## src/rtl/adc_uart_packer_if.sv

```systemverilog
// Sample-in / character-out handshake bundle between the ADC register, the packer and uart_tx.
// The master side is the packer; the slave side is whatever feeds samples and owns tx_rdy.
interface adc_uart_packer_if #(
  parameter int unsigned SAMPLE_W = 10,
  parameter int unsigned N_data   = 6
);
  logic                smp_valid;
  logic [SAMPLE_W-1:0] smp_data;
  logic                tx_rdy;
  logic                tx_wreq;
  logic [N_data-1:0]   tx_wdata;

  modport master (
    input  smp_valid,
    input  smp_data,
    input  tx_rdy,
    output tx_wreq,
    output tx_wdata
  );

  modport slave (
    output smp_valid,
    output smp_data,
    output tx_rdy,
    input  tx_wreq,
    input  tx_wdata
  );
endinterface

```

## src/rtl/adc_uart_packer.sv

```systemverilog
// Buffers ADC samples in a small FIFO and emits each one as NCHUNK UART characters,
// most significant slice first, with a frame-start flag in the MSB of the first character.
module adc_uart_packer #(
  parameter int unsigned SAMPLE_W   = 10,
  parameter int unsigned N_data     = 6,
  parameter int unsigned FIFO_DEPTH = 4
) (
  input  logic                        clk,
  input  logic                        rst,
  adc_uart_packer_if.master           bus,
  output logic                        busy,
  output logic [$clog2(FIFO_DEPTH):0] fifo_level,
  output logic [7:0]                  ovf_cnt
);

  localparam int unsigned PayW   = N_data - 1;
  localparam int unsigned NCHUNK = (SAMPLE_W + PayW - 1) / PayW;
  localparam int unsigned PadW   = NCHUNK * PayW;
  localparam int unsigned PtrW   = $clog2(FIFO_DEPTH);
  localparam int unsigned IdxW   = (NCHUNK > 1) ? $clog2(NCHUNK) : 1;

  localparam logic [PtrW:0]   FullCnt = FIFO_DEPTH[PtrW:0];
  localparam logic [IdxW-1:0] LastIdx = IdxW'(NCHUNK - 1);

  typedef enum logic [1:0] {
    StIdle,
    StSend,
    StIssue
  } state_e;

  // FIFO storage and bookkeeping
  logic [SAMPLE_W-1:0] mem_q [FIFO_DEPTH];
  logic [PtrW-1:0]     wr_ptr_q, rd_ptr_q;
  logic [PtrW:0]       count_q;
  logic [7:0]          ovf_q;
  logic                fifo_full, fifo_empty;
  logic                push, pop, drop;

  // Character sequencer
  state_e            state_q, state_d;
  logic [PadW-1:0]   shreg_q, shreg_d;
  logic [IdxW-1:0]   chunk_q, chunk_d;
  logic              wreq_q, wreq_d;
  logic [N_data-1:0] wdata_q, wdata_d;

  assign fifo_full  = (count_q == FullCnt);
  assign fifo_empty = (count_q == '0);
  assign pop        = (state_q == StIdle) && !fifo_empty;
  // A pop frees the head slot on the same edge, so a full FIFO can still take a sample.
  assign push       = bus.smp_valid && (!fifo_full || pop);
  assign drop       = bus.smp_valid && fifo_full && !pop;

  always_ff @(posedge clk) begin
    if (push) begin
      mem_q[wr_ptr_q] <= bus.smp_data;
    end
  end

  always_ff @(posedge clk) begin
    if (rst) begin
      wr_ptr_q <= '0;
      rd_ptr_q <= '0;
      count_q  <= '0;
      ovf_q    <= '0;
    end else begin
      if (push) begin
        wr_ptr_q <= wr_ptr_q + 1'b1;
      end
      if (pop) begin
        rd_ptr_q <= rd_ptr_q + 1'b1;
      end
      unique case ({push, pop})
        2'b10:   count_q <= count_q + 1'b1;
        2'b01:   count_q <= count_q - 1'b1;
        default: count_q <= count_q;
      endcase
      if (drop && (ovf_q != 8'hFF)) begin
        ovf_q <= ovf_q + 8'd1;
      end
    end
  end

  always_ff @(posedge clk) begin
    if (rst) begin
      state_q <= StIdle;
      shreg_q <= '0;
      chunk_q <= '0;
      wreq_q  <= 1'b0;
      wdata_q <= '0;
    end else begin
      state_q <= state_d;
      shreg_q <= shreg_d;
      chunk_q <= chunk_d;
      wreq_q  <= wreq_d;
      wdata_q <= wdata_d;
    end
  end

  always_comb begin
    state_d = state_q;
    shreg_d = shreg_q;
    chunk_d = chunk_q;
    wreq_d  = 1'b0;
    wdata_d = wdata_q;
    unique case (state_q)
      StIdle: begin
        if (!fifo_empty) begin
          shreg_d = PadW'(mem_q[rd_ptr_q]);
          chunk_d = '0;
          state_d = StSend;
        end
      end
      StSend: begin
        if (bus.tx_rdy) begin
          wreq_d  = 1'b1;
          wdata_d = {(chunk_q == '0), shreg_q[PadW-1 -: PayW]};
          state_d = StIssue;
        end
      end
      StIssue: begin
        if (chunk_q != LastIdx) begin
          chunk_d = chunk_q + 1'b1;
          shreg_d = shreg_q << PayW;
          state_d = StSend;
        end else begin
          state_d = StIdle;
        end
      end
      default: state_d = StIdle;
    endcase
  end

  assign bus.tx_wreq  = wreq_q;
  assign bus.tx_wdata = wdata_q;
  assign busy         = (state_q != StIdle) || !fifo_empty;
  assign fifo_level   = count_q;
  assign ovf_cnt      = ovf_q;

endmodule

```

## src/flat_wrapper.sv

```systemverilog
// flat-port wrapper written by rule: the top's interface ports become plain ports
module adc_uart_packer_flat 
#(
  parameter int unsigned SAMPLE_W   = 10,
  parameter int unsigned N_data     = 6,
  parameter int unsigned FIFO_DEPTH = 4
)
  (clk, rst, busy, fifo_level, ovf_cnt, bus_smp_valid, bus_smp_data, bus_tx_rdy, bus_tx_wreq, bus_tx_wdata);
  adc_uart_packer_if #(.SAMPLE_W(SAMPLE_W), .N_data(N_data)) bus_i ();
  input  logic clk;
  input  logic rst;
  output logic busy;
  output logic [$clog2(FIFO_DEPTH):0] fifo_level;
  output logic [7:0] ovf_cnt;
  input wire logic [$bits(bus_i.smp_valid)-1:0] bus_smp_valid;
  input wire logic [$bits(bus_i.smp_data)-1:0] bus_smp_data;
  input wire logic [$bits(bus_i.tx_rdy)-1:0] bus_tx_rdy;
  output wire logic [$bits(bus_i.tx_wreq)-1:0] bus_tx_wreq;
  output wire logic [$bits(bus_i.tx_wdata)-1:0] bus_tx_wdata;
  assign bus_i.smp_valid = bus_smp_valid;
  assign bus_i.smp_data = bus_smp_data;
  assign bus_i.tx_rdy = bus_tx_rdy;
  assign bus_tx_wreq = bus_i.tx_wreq;
  assign bus_tx_wdata = bus_i.tx_wdata;
  adc_uart_packer #(.SAMPLE_W(SAMPLE_W), .N_data(N_data), .FIFO_DEPTH(FIFO_DEPTH)) u_core (.clk(clk), .rst(rst), .bus(bus_i), .busy(busy), .fifo_level(fifo_level), .ovf_cnt(ovf_cnt));
endmodule
```

## config.mk

```make
export PLATFORM = ihp-sg13g2
export DESIGN_NAME = adc_uart_packer_flat
export DESIGN_NICKNAME = d
export VERILOG_FILES = /design/src/rtl/adc_uart_packer_if.sv /design/src/rtl/adc_uart_packer.sv /design/src/flat_wrapper.sv
export SDC_FILE = /design/constraint.sdc
export NUM_CORES = 1
export LEC_CHECK = 0
export ABC_AREA = 1
export BUFFER_PORTS_ARGS = -buffer_cell sg13g2_buf_4
export CORE_MARGIN = 22
export CORE_UTILIZATION = 35
export CTS_CLUSTER_DIAMETER = 60
export DETAILED_ROUTE_END_ITERATION = 6
export GPL_TIMING_DRIVEN = 0
export SLEW_MARGIN = 20
export SYNTH_ARGS = -nofsm -noshare
export SYNTH_HDL_FRONTEND = slang
export SYNTH_SLANG_ARGS = --single-unit
```

## constraint.sdc

```tcl
create_clock -name clk -period 1.6 [get_ports clk]
set_input_delay 0.32 -clock clk [delete_from_list [all_inputs] [get_ports clk]]
set_output_delay 0.32 -clock clk [all_outputs]
set_load 0.03 [all_outputs]
```

After elaboration in Yosys (flattened, before gate mapping)
Memory sizes are Yosys's and may differ from the RTL's. A register that Yosys moved wholly into a read port is not among the register bits.
Cells that the tools add are included.
Widths: inputs -> output; s select.

operators by class
  add/subtract/negate cells = 6
  equal/unequal tests = 9
  mux-type cells = 16
  bitwise logic cells = 2
  reductions and logical operators = 20

operators with widths
  operator             count
  $mux 10              2
  $pmux 10 s2          1
  $add 8x1->8 const B  1
  $mux 2               4
  $ne 8x8->1 const B   1
  $mux 1               6
  $ne 2x2->1 const B   3
  $pmux 2 s3           1
  $pmux 3 s2           1
  $reduce_and 2->1     3
  $reduce_bool 2->1    3
  $logic_and 1x1->1    5
  $add 2x1->2 const B  2
  $eq 2x1->1 const B   2
  $eq 2x2->1 const B   2
  $add 3x1->3 const B  1
  $eq 3x3->1 const B   1
  $logic_not 1->1      3
  $logic_not 3->1      1
  $reduce_and 3->1     1
  $sub 3x1->3 const B  1
  $logic_not 2->1      1
  $logic_or 1x1->1     2
  $not 1->1            2
  other kinds (3)      3

storage, ports and cells
  bits in registers = 35
  memory bits (writable) = 40
  input port bits = 14
  output and inout port bits = 19
  logic and storage cells = 63
  memories kept = 1

memories
  name          words  bits a word  rd ports  clocked after Yosys merged registers in  wr ports  line                   source
  u_core.mem_q  4      10           1         1                                        1         adc_uart_packer.sv:32  logic [SAMPLE_W-1:0] mem_q [FIFO_DEPTH];

Logic depth before layout (Yosys ltp)
Gate-level depths: netlist of run 1.

  depth after elaboration = 7
  gate-level depth with buffers = 9
  mapped depth without buffers = 9

Worst setup path after synthesis of run 1
Ideal clock, no wire load.

  kind = register to register
  start = register u_core.ovf_q[0] (netlist: u_core.ovf_cnt[0])
  end = register u_core.ovf_q[0] (netlist: u_core.ovf_cnt[0])
  library setup time = 119 ps
  data arrival time = 1044 ps
  data required time = 1481 ps
  path slack = 437 ps
  stages on the path, launching flop included = 9
  buffers on the path = 1
  period minus slack after synthesis = 1163 ps
  cell sequence = dfrbpq_1 > nand3_1 > nor3_1 > nand4_1 > buf_4 > nand2_1 > inv_1 > nor2_1 > nor2_1

between the ends
  longest elaborated chain between the ends = 2
  elaborated cells on any way between the ends = 3
  classes of those cells = 1 x add/sub; 1 x eq/ne; 1 x reduce/logical

ends and longest elaborated chain
  element                                                              line                   source
  start, declared                                                      adc_uart_packer.sv:35  logic [7:0] ovf_q;
  start signal, assigned                                               adc_uart_packer.sv:78  ovf_q <= ovf_q + 8'd1;
  parallel branches: the longest is 2 deep, another holds $add 8x1->8  -

Parallel ways; which one is timed is not known.
A chain may end at the register's enable or synchronous reset.

Final worst setup path of run 1
  start = register u_core.count_q[0] (netlist: u_core.fifo_level[0])
  end = memory u_core.mem_q[3][2]

between the ends
  longest elaborated chain between the ends = 7
  elaborated cells on any way between the ends = 9
  classes of those cells = 1 x eq/ne; 2 x mux; 6 x reduce/logical

ends and longest elaborated chain
  element                           line                   source
  start, declared                   adc_uart_packer.sv:34  logic [PtrW:0] count_q;
  start signal, assigned            adc_uart_packer.sv:73  2'b10: count_q <= count_q + 1'b1;
  start signal, assigned            adc_uart_packer.sv:74  2'b01: count_q <= count_q - 1'b1;
  start signal, assigned            adc_uart_packer.sv:75  default: count_q <= count_q;
  $logic_not 3->1                   adc_uart_packer.sv:47  assign fifo_empty = (count_q == '0);
  $logic_not 1->1                   adc_uart_packer.sv:48  assign pop = (state_q == StIdle) && !fifo_empty;
  $logic_and 1x1->1                 adc_uart_packer.sv:48
  $logic_or 1x1->1 (*)              adc_uart_packer.sv:50  assign push = bus.smp_valid && (!fifo_full || pop);
  $logic_and 1x1->1 (*)             adc_uart_packer.sv:50
  $mux 1 (*)                        adc_uart_packer.sv:54  if (push) begin
  $mux 1 (implied by the code) (*)  adc_uart_packer.sv:55  mem_q[wr_ptr_q] <= bus.smp_data;
  end, declared                     adc_uart_packer.sv:32

Every way passes the cells marked *; elsewhere a longest branch is shown, timed or not.

==> results of run 1 <==
## state kept, by name, summed over array words and instances, names as in the netlist, named ones only
name,flops
u_core.rd_ptr_q,2
u_core.shreg_q,10
u_core.fifo_level,3
u_core.wr_ptr_q,2
u_core.ovf_cnt,8
u_core.bus.tx_wdata,6
u_core.mem_q,40
u_core.chunk_q,1
u_core.state_q,2
u_core.bus.tx_wreq,1
## worst max-delay path by stage
stage	startpoint	endpoint	cells after the start
finish	u_core.fifo_level[0]$_SDFFE_PP0P_	u_core.mem_q[3][2]$_DFFE_PP_	9
CTS	u_core.fifo_level[0]$_SDFFE_PP0P_	u_core.mem_q[3][2]$_DFFE_PP_	9
floorplan	u_core.ovf_cnt[0]$_SDFFE_PP0P_	u_core.ovf_cnt[0]$_SDFFE_PP0P_	8
global placement	u_core.fifo_level[0]$_SDFFE_PP0P_	u_core.mem_q[2][9]$_DFFE_PP_	8
global route	u_core.fifo_level[0]$_SDFFE_PP0P_	u_core.mem_q[0][3]$_DFFE_PP_	9
detailed placement	u_core.fifo_level[0]$_SDFFE_PP0P_	u_core.mem_q[3][2]$_DFFE_PP_	9
## logic make-up (layout without fill, tap and decap cells)
family	Yosys count	in the layout
XOR/XNOR	5	5
other	1	77
AO/OA/AOI/OAI	128	128
flip-flops	77	77
buffers and inverters	69	143
AND/OR/NAND/NOR	133	133
## metrics by stage
| step | setup slack [ns] | power, mW | utilization |
|---|---|---|---|
| 6_report | 0.222 | 6.18 | 0.449 |
| 5_1_grt | 0.0659 | 6.52 | 0.449 |
| 4_1_cts | 0.202 | 6.24 | 0.449 |
| 3_5_place_dp | 0.221 | 4.98 | 0.426 |
| 3_3_place_gp | 0.398 | 4.88 | 0.417 |
| 2_1_floorplan | 0.437 | 4.50 | - |
## cell type report
cell class                 count  area, um2  share of cell area
buffer                        21        174              0.0216
clock buffer                  17        392              0.0486
clock inverter                 3       16.3             0.00202
inverter                      48        263              0.0326
multi-input combinational    266       2270               0.281
sequential                    77       3770               0.468
tie                           77        559              0.0693
timing repair buffer          54        624              0.0774
## power breakdown
| group | total (mW) | internal, mW | switching [mW] |
|---|---|---|---|
| combinational | 1.36 | 0.520 | 0.837 |
| sequential | 3.59 | 3.39 | 0.192 |
| clock | 1.24 | 0.758 | 0.482 |
## placed cells by master, fill, tap and decap left out
| master | n |
|---|---|
| nor3_1 | 8 |
| xor2_1 | 1 |
| buf_2 | 8 |
| nand4_1 | 2 |
| xnor2_1 | 4 |
| buf_4 | 34 |
| buf_8 | 16 |
| nor2_1 | 27 |
| nor2b_1 | 7 |
| o21ai_1 | 86 |
| nand3_1 | 12 |
| dfrbpq_1 | 77 |
| buf_1 | 34 |
| inv_1 | 50 |
| nand2b_1 | 1 |
| nand2_1 | 73 |
| nor2_2 | 3 |
| a21oi_1 | 42 |
| inv_2 | 1 |
| tiehi | 77 |
## worst max-delay path: stages (launching register included)
cell	delay, ns
dfrbpq_1	0.22
nor2_2	0.12
nand3_1	0.19
nand2_1	0.15
nor2_2	0.08
nand2_1	0.08
buf_2	0.11
buf_1	0.16
nand2_1	0.08
o21ai_1	0.05
## per-layer routing
metal,global-route usage,vias to the layer above
Metal3,0.0849,29
Metal2,0.119,1259
Metal1,-,1635
Metal5,0,-
Metal4,0,0
==> flow_summary.yaml, run 1 <==
clocking:
  postCtsSetupBuffers: 0
  clk_pin_slew_ns: 0.03
  clockBufferDepth: 2
  root_buffer: "buf_4"
  hold_buffers: 0
  cts_inserted_buffers: 17
  h-tree-depth: 4
  post_cts_resized: 0
  cts.sinks: 77
  cts_tree: "done"
  clkLatencyLatePin_ns: 0.33
detailed_routing:
  via_count: 2923
  dr.max_layer_used: "Metal4"
  viasPerCell: 5.19
  wire_per_inst_um: 20.2
  wl_metal4_um: 126
  drtPass1Iterations: 4
  drc: 0
  metal3_length_um: 5360
  ant_nets: 0
  wl_metal2_um: 5910
  drt_iter0_drc: 146
  routed_wl_um: 11400
die:
  placementRows: 35
  core_um2: 18000
  dieWidth_um: 180
  die_h_um: 180
  boundaryPins: 33
  taps: 0
  start_util: 0.361
  dieArea_um2: 32400
synth:
  yosysTopAreaCell: "dfrbpq_1"
  ys_types: 19
  synth_xor_area_frac: 0.0112
  yosysMostFrequentCell: "o21ai_1"
  synthCells: 413
  ys_ff_latch: 77
  yosysTopAreaCellShare: 0.582
  synth.area.top_cells: "dfrbpq_1 (58%), o21ai_1 (12%), nand2_1 (8.2%)"
  yosysWarnings: 1
  synth_top_cells_by_count: "o21ai_1 (86), dfrbpq_1 (77), nand2_1 (73), inv_1 (47), a21oi_1 (42)"
  synth_compound_area_frac: 0.179
  avgSynthCellArea_um2: 15.7
  synth_seq_area_share: 0.582
  synthSimpleGateAreaFrac: 0.159
  netlist_area_um2: 6480
  synth_comb_area_leader: "compound AO/OA/AOI/OAI gates"
  synthFlopType: "dfrbpq_1"
  yosys-mux-area-fraction: 0
worst_setup_path:
  rrSetupSlack_ns: 0.22
  cp-end-kind: "register"
  worstReg2RegStart: "u_core.fifo_level[0]$_SDFFE_PP0P_"
  cp.required_ns: 1.79
  crit_arrival_ns: 1.57
  reg2reg_depth: 9
  crit_type: "reg2reg"
  reg2reg_to: "u_core.mem_q[3][2]$_DFFE_PP_"
  cp-start-kind: "register"
  worstPathMaxFanout: 8
sta:
  hold_slack_ns: 0.222
  fmax_mhz: 726
  rsz0062_at_grt: "no"
  slew_violations: 0
  finalSetupTns_ns: 0
  hold_viol: 0
  clock_skew_ns: 0.00511
  setup_violations: 0
  fin_crit_sh: 0.861
  relSlewSlack: 0.909
  fin_crit_ns: 1.38
  drv_fanout: 1
  worstMarginPinSlew_ns: 0.229
cells_and_area:
  final.fill_count: 1100
  syn_to_final_growth_pct: 24.4
  finalNetCount: 576
  layout-drive-gt1-share: 0.110
  n_antenna_cell: 0
  post_layout_nonfiller_instances: 563
  fin_area_um2: 8070
pwr:
  leakage_nw: 656
  power_density_nw_per_um2: 766
  peakVddDrop_v: 0.0145
status:
  violations: "max-fanout violations"
  status: "complete, but fails checks"
worst_hold_path:
  hp-class: "in2reg"
  hold_depth: 3
  whs_endpoint: "u_core.state_q[0]$_SDFFE_PP0P_"
  min_from: "bus_tx_rdy"
global_routing:
  antenna_found_initial: 0
  grt-ovfl-total: 0
  grt_max_degree: 17
  grt_pass1_vias: 3205
  grt_pass1_wl_um: 18900
  grt_usage: 0.0501
place:
  port_buffers: 32
  placement.cell_area_um2: 7660
  place_congestion: 0.508
  dp_cells: 543
  hpwl_um: 9080
flow_run:
  cap_violations: 0
Note: power is estimated with default switching activity, not from simulation.
==> run 2: changes to the inputs <==
--- a/config.mk
+++ b/config.mk
@@ -12,6 +12,8 @@
 export CTS_CLUSTER_DIAMETER = 60
 export DETAILED_ROUTE_END_ITERATION = 6
 export GPL_TIMING_DRIVEN = 0
+export PLACE_DENSITY = 0.62
+export SKIP_CTS_REPAIR_TIMING = 1
 export SLEW_MARGIN = 20
 export SYNTH_ARGS = -nofsm -noshare
 export SYNTH_HDL_FRONTEND = slang
==> constraint.sdc (replaced) <==
create_clock -name clk -period 1.6 [get_ports clk]
set_input_delay 0.4 -clock clk [delete_from_list [all_inputs] [get_ports clk]]
set_output_delay 0.4 -clock clk [all_outputs]
set_load 0.03 [all_outputs]
==> flow_summary.yaml, run 2 (synthesis gave the netlist of run 1 again) <==
clocking:
  cts.sinks: 77
  h-tree-depth: 4
  cts_inserted_buffers: 17
  cts_tree: "done"
  root_buffer: "buf_4"
  clk_pin_slew_ns: 0.03
  clockBufferDepth: 2
  clkLatencyLatePin_ns: 0.33
detailed_routing:
  drtPass1Iterations: 4
  viasPerCell: 5.21
  ant_nets: 0
  drt_iter0_drc: 96
  wire_per_inst_um: 20.0
  drc: 0
  routed_wl_um: 11300
  via_count: 2934
sta:
  worstMarginPinSlew_ns: 0.211
  clock_skew_ns: 0.00553
  hold_viol: 0
  fin_crit_ns: 1.38
  relSlewSlack: 0.916
  hold_slack_ns: 0.288
  setup_violations: 0
  slew_violations: 0
  rsz0062_at_grt: "no"
  fmax_mhz: 723
  fin_crit_sh: 0.864
  drv_fanout: 1
  finalSetupTns_ns: 0
global_routing:
  antenna_found_initial: 0
  grt_pass1_wl_um: 18800
  grt-ovfl-total: 0
  grt_pass1_vias: 3182
  grt_usage: 0.0496
  grt_max_degree: 17
pwr:
  leakage_nw: 651
  power_density_nw_per_um2: 769
  peakVddDrop_v: 0.0112
cells_and_area:
  seq_area_um2: 3770
  finalNetCount: 576
  syn_to_final_growth_pct: 24.4
  layout_common_cells: "o21ai_1 (86), dfrbpq_1 (77), tiehi (77)"
  largest_register_ffs: 40
  final_common_cell: "o21ai_1"
  layout-drive-gt1-share: 0.110
  n_antenna_cell: 0
  top_register: "u_core.mem_q"
  multi_input_area_um2: 2270
  final.fill_count: 1117
  post_layout_nonfiller_instances: 563
  final_util: 0.449
worst_setup_path:
  cp-start-kind: "register"
  path_depth: 9
  crit_family: "simple AND/OR/NAND/NOR gates"
  cp-end-kind: "register"
  startpoint: "u_core.fifo_level[0]$_SDFFE_PP0P_"
  max_stage_delay_ns: 0.22
  path_buf_inv: 3
  worstPathMaxFanout: 8
  crit_arrival_ns: 1.57
  crit_slowest_cell: "dfrbpq_1"
  crit_type: "reg2reg"
  reg2reg_depth: 9
  worstReg2RegStart: "u_core.fifo_level[0]$_SDFFE_PP0P_"
  cp.required_ns: 1.79
  cp_cell_sequence: "nor2_2 > nand3_1 > nand2_1 > inv_1 > nand3_1 > buf_2 > buf_1 > nand2_1 > o21ai_1"
place:
  place_congestion: 0.512
  dp_cells: 543
  hpwl_um: 9080
  port_buffers: 32
die:
  dieWidth_um: 180
  placementRows: 35
  start_util: 0.361
  boundaryPins: 33
  taps: 0
  die_h_um: 180
  dieArea_um2: 32400
  core_um2: 18000
status:
  status: "complete, but fails checks"
  violations: "max-fanout violations"
worst_hold_path:
  hp-class: "reg2reg"
  hold_depth: 2
  min_from: "u_core.bus.tx_wdata[3]$_SDFFE_PP0P_"
flow_run:
  cap_violations: 0
[run 2: cell counts in the layout (fill, tap and decap cells not counted)]
No cell type changed its count.
[run 2: final cells by class]
type	count	share of cell area
sequential	77	0.468
multi-input combinational	266	0.281
timing repair buffer	54	0.0774
tie	77	0.0693
clock buffer	17	0.0486
inverter	48	0.0326
buffer	21	0.0216
clock inverter	3	0.00202
[run 2: where the power goes]
part           switching [mW]  internal [mW]
registers               0.192           3.39
clock network           0.499          0.758
logic                   0.843          0.520
total                    1.53           4.67
[run 2: tightest hold or removal path: cells and delay by family (launching register included)]
| kind | cells | cell delay (ns) |
|---|---|---|
| AOI/OAI and AO/OA | 1 | 0.05 |
| DFF | 1 | 0.18 |
| buffers and inverters | 1 | 0.03 |
[run 2: metal layers]
metal   GRT usage  routed length [um]  up-vias
Metal5          0                   0        -
Metal3     0.0818                5210       18
Metal1          -                   -     1629
Metal2      0.121                6010     1287
Metal4          0                  68        0
[run 2: stage by stage]
step | instance area, um2 | setup WS (ns) | total power, mW
2_1_floorplan | 7040 | 0.437 | 4.50
3_3_place_gp | 7500 | 0.381 | 4.89
3_5_place_dp | 7660 | 0.207 | 4.99
4_1_cts | 8070 | 0.187 | 6.26
5_1_grt | 8070 | 0.0423 | 6.55
6_report | 8070 | 0.217 | 6.21
[run 2: worst paths after layout]
kind	to	slack (ns)
worst min-delay path	u_core.bus.tx_wdata[3]$_SDFFE_PP0P_	0.29
worst min register to register	u_core.bus.tx_wdata[3]$_SDFFE_PP0P_	0.29
worst max register to register	u_core.mem_q[0][6]$_DFFE_PP_	0.22
worst max-delay path	u_core.mem_q[0][6]$_DFFE_PP_	0.22
==> run 3: changes to the inputs <==
--- a/config.mk
+++ b/config.mk
@@ -6,15 +6,14 @@
 export NUM_CORES = 1
 export LEC_CHECK = 0
 export ABC_AREA = 1
-export BUFFER_PORTS_ARGS = -buffer_cell sg13g2_buf_4
 export CORE_MARGIN = 22
 export CORE_UTILIZATION = 35
 export CTS_CLUSTER_DIAMETER = 60
 export DETAILED_ROUTE_END_ITERATION = 6
+export DONT_BUFFER_PORTS = 1
 export GPL_TIMING_DRIVEN = 0
-export PLACE_DENSITY = 0.62
+export PLACE_DENSITY = 0.6
 export SKIP_CTS_REPAIR_TIMING = 1
-export SLEW_MARGIN = 20
 export SYNTH_ARGS = -nofsm -noshare
 export SYNTH_HDL_FRONTEND = slang
 export SYNTH_SLANG_ARGS = --single-unit
==> flow_summary.yaml, run 3 (synthesis gave the netlist of run 1 again) <==
status:
  status: "complete, but fails checks"
  violations: "max-fanout violations"
clocking:
  cts.sinks: 77
  clockBufferDepth: 2
  cts_inserted_buffers: 17
  h-tree-depth: 4
  clk_pin_slew_ns: 0.03
  root_buffer: "buf_4"
  clkLatencyLatePin_ns: 0.33
  cts_tree: "done"
cells_and_area:
  top_register: "u_core.mem_q"
  layout-drive-gt1-share: 0.0582
  largest_register_ffs: 40
  n_antenna_cell: 0
  final_common_cell: "o21ai_1"
  layout_common_cells: "o21ai_1 (86), tiehi (77), dfrbpq_1 (76)"
  syn_to_final_growth_pct: 17.5
  final_util: 0.424
  finalNetCount: 546
flow_run:
  cap_violations: 0
die:
  die_h_um: 180
  dieWidth_um: 180
  core_um2: 18000
  taps: 0
  boundaryPins: 33
  start_util: 0.361
  dieArea_um2: 32400
  placementRows: 35
pwr:
  peakVddDrop_v: 0.00790
  power_density_nw_per_um2: 799
  combPwrFrac: 0.192
  power.share.switching: 0.248
  p_int_mw: 4.58
  seqPwrFrac: 0.602
  p_sw_mw: 1.51
  p_clk_frac: 0.206
  leakage_nw: 666
worst_setup_path:
  cp.required_ns: 1.20
  reg2reg_depth: 8
  cp-end-kind: "output port"
  cp_cell_sequence: "nor2_2 > nand3_1"
  worstPathMaxFanout: 5
  crit_slowest_cell: "nand3_1"
  path_depth: 2
  cp-start-kind: "register"
  path_buf_inv: 0
  crit_type: "reg2out"
  max_stage_delay_ns: 0.31
  crit_family: "simple AND/OR/NAND/NOR gates"
  crit_arrival_ns: 1.07
global_routing:
  grt_pass1_wl_um: 18700
  grt_max_degree: 17
  grt-ovfl-total: 0
  grt_usage: 0.0501
  antenna_found_initial: 0
  grt_pass1_vias: 3027
detailed_routing:
  via_count: 2827
  drtPass1Iterations: 6
  wire_per_inst_um: 21.5
  metal3_length_um: 5320
  routed_wl_um: 11500
  wl_metal2_um: 5760
  drt_iter0_drc: 110
  drc: 0
  viasPerCell: 5.30
  wl_metal4_um: 336
  ant_nets: 0
sta:
  hold_viol: 0
  worstMarginPinSlew_ns: 0.315
  fmax_mhz: 680
  clock_skew_ns: 0.00377
  relSlewSlack: 0.874
  finalSetupTns_ns: 0
  slew_violations: 0
  fin_crit_sh: 0.919
  rsz0062_at_grt: "no"
  setup_violations: 0
  fin_crit_ns: 1.47
  drv_fanout: 1
place:
  hpwl_um: 9010
  place_congestion: 0.509
  port_buffers: 0
worst_hold_path:
  hp-class: "in2reg"
  hold_depth: 2
[run 3: cell types whose count changed in the layout (fill, tap and decap cells not counted)]
cell / change
dfrbpq_1: -1
buf_4: -32
dfrbpq_2: +1
buf_1: +2
[run 3: power by group through the flow]
| stage | registers [mW] | logic [mW] | clock network (mW) |
|---|---|---|---|
| final | 3.67 | 1.17 | 1.25 |
| after floorplan | 3.63 | 0.868 | 0 |
| after global placement | 3.69 | 1.08 | 0 |
| after detailed placement | 3.70 | 1.16 | 0 |
| after CTS | 3.67 | 1.18 | 1.29 |
| after global routing | 3.71 | 1.35 | 1.37 |
[run 3: final timing paths]
check | startpoint | endpoint | slack, ns
worst max-delay path | u_core.fifo_level[1]$_SDFFE_PP0P_ | busy | 0.13
worst min register to register | u_core.mem_q[0][5]$_DFFE_PP_ | u_core.mem_q[0][5]$_DFFE_PP_ | 0.29
worst min-delay path | bus_tx_rdy | u_core.state_q[0]$_SDFFE_PP0P_ | 0.22
worst max register to register | u_core.fifo_level[1]$_SDFFE_PP0P_ | u_core.mem_q[3][7]$_DFFE_PP_ | 0.19
[run 3: area by class of cell]
type | count | area [um2]
clock inverters | 3 | 16.3
repair buffers | 24 | 174
fillers | 1156 | 10400
plain buffers | 21 | 174
flip-flops and latches | 77 | 3770
multi-input cells | 266 | 2270
tie cells | 77 | 559
clock buffers | 17 | 392
inverters | 48 | 263
[run 3: worst register-to-register path, stage delays in order, from the launching register on]
cell and delay, ns:
dfrbpq_1 0.31, nor2_2 0.12, nand3_1 0.08, nand2_1 0.13, nor2_2 0.11, nand2_1 0.13
buf_2 0.12, buf_1 0.16, o21ai_1 0.12
[run 3: through the flow]
step / cells / total power, mW / setup slack [ns] / instance area, um2 / hold WS, ns
2_1_floorplan: 489 / 4.50 / 0.437 / 7040 / 0.263
3_3_place_gp: 489 / 4.77 / 0.246 / 7040 / 0.277
3_5_place_dp: 511 / 4.86 / 0.0859 / 7200 / 0.280
4_1_cts: 531 / 6.14 / 0.0736 / 7600 / 0.208
5_1_grt: 533 / 6.43 / 0.00203 / 7620 / 0.219
6_report: 533 / 6.09 / 0.130 / 7620 / 0.224
[run 3: metal layers]
layer | vias up | part of all wire | global-route usage
Metal2 | 1209 | 0.50 | 0.119
Metal1 | 1574 | - | -
Metal3 | 41 | 0.46 | 0.0849
Metal4 | 3 | 0.029 | 0
Metal5 | - | 0.0028 | 0
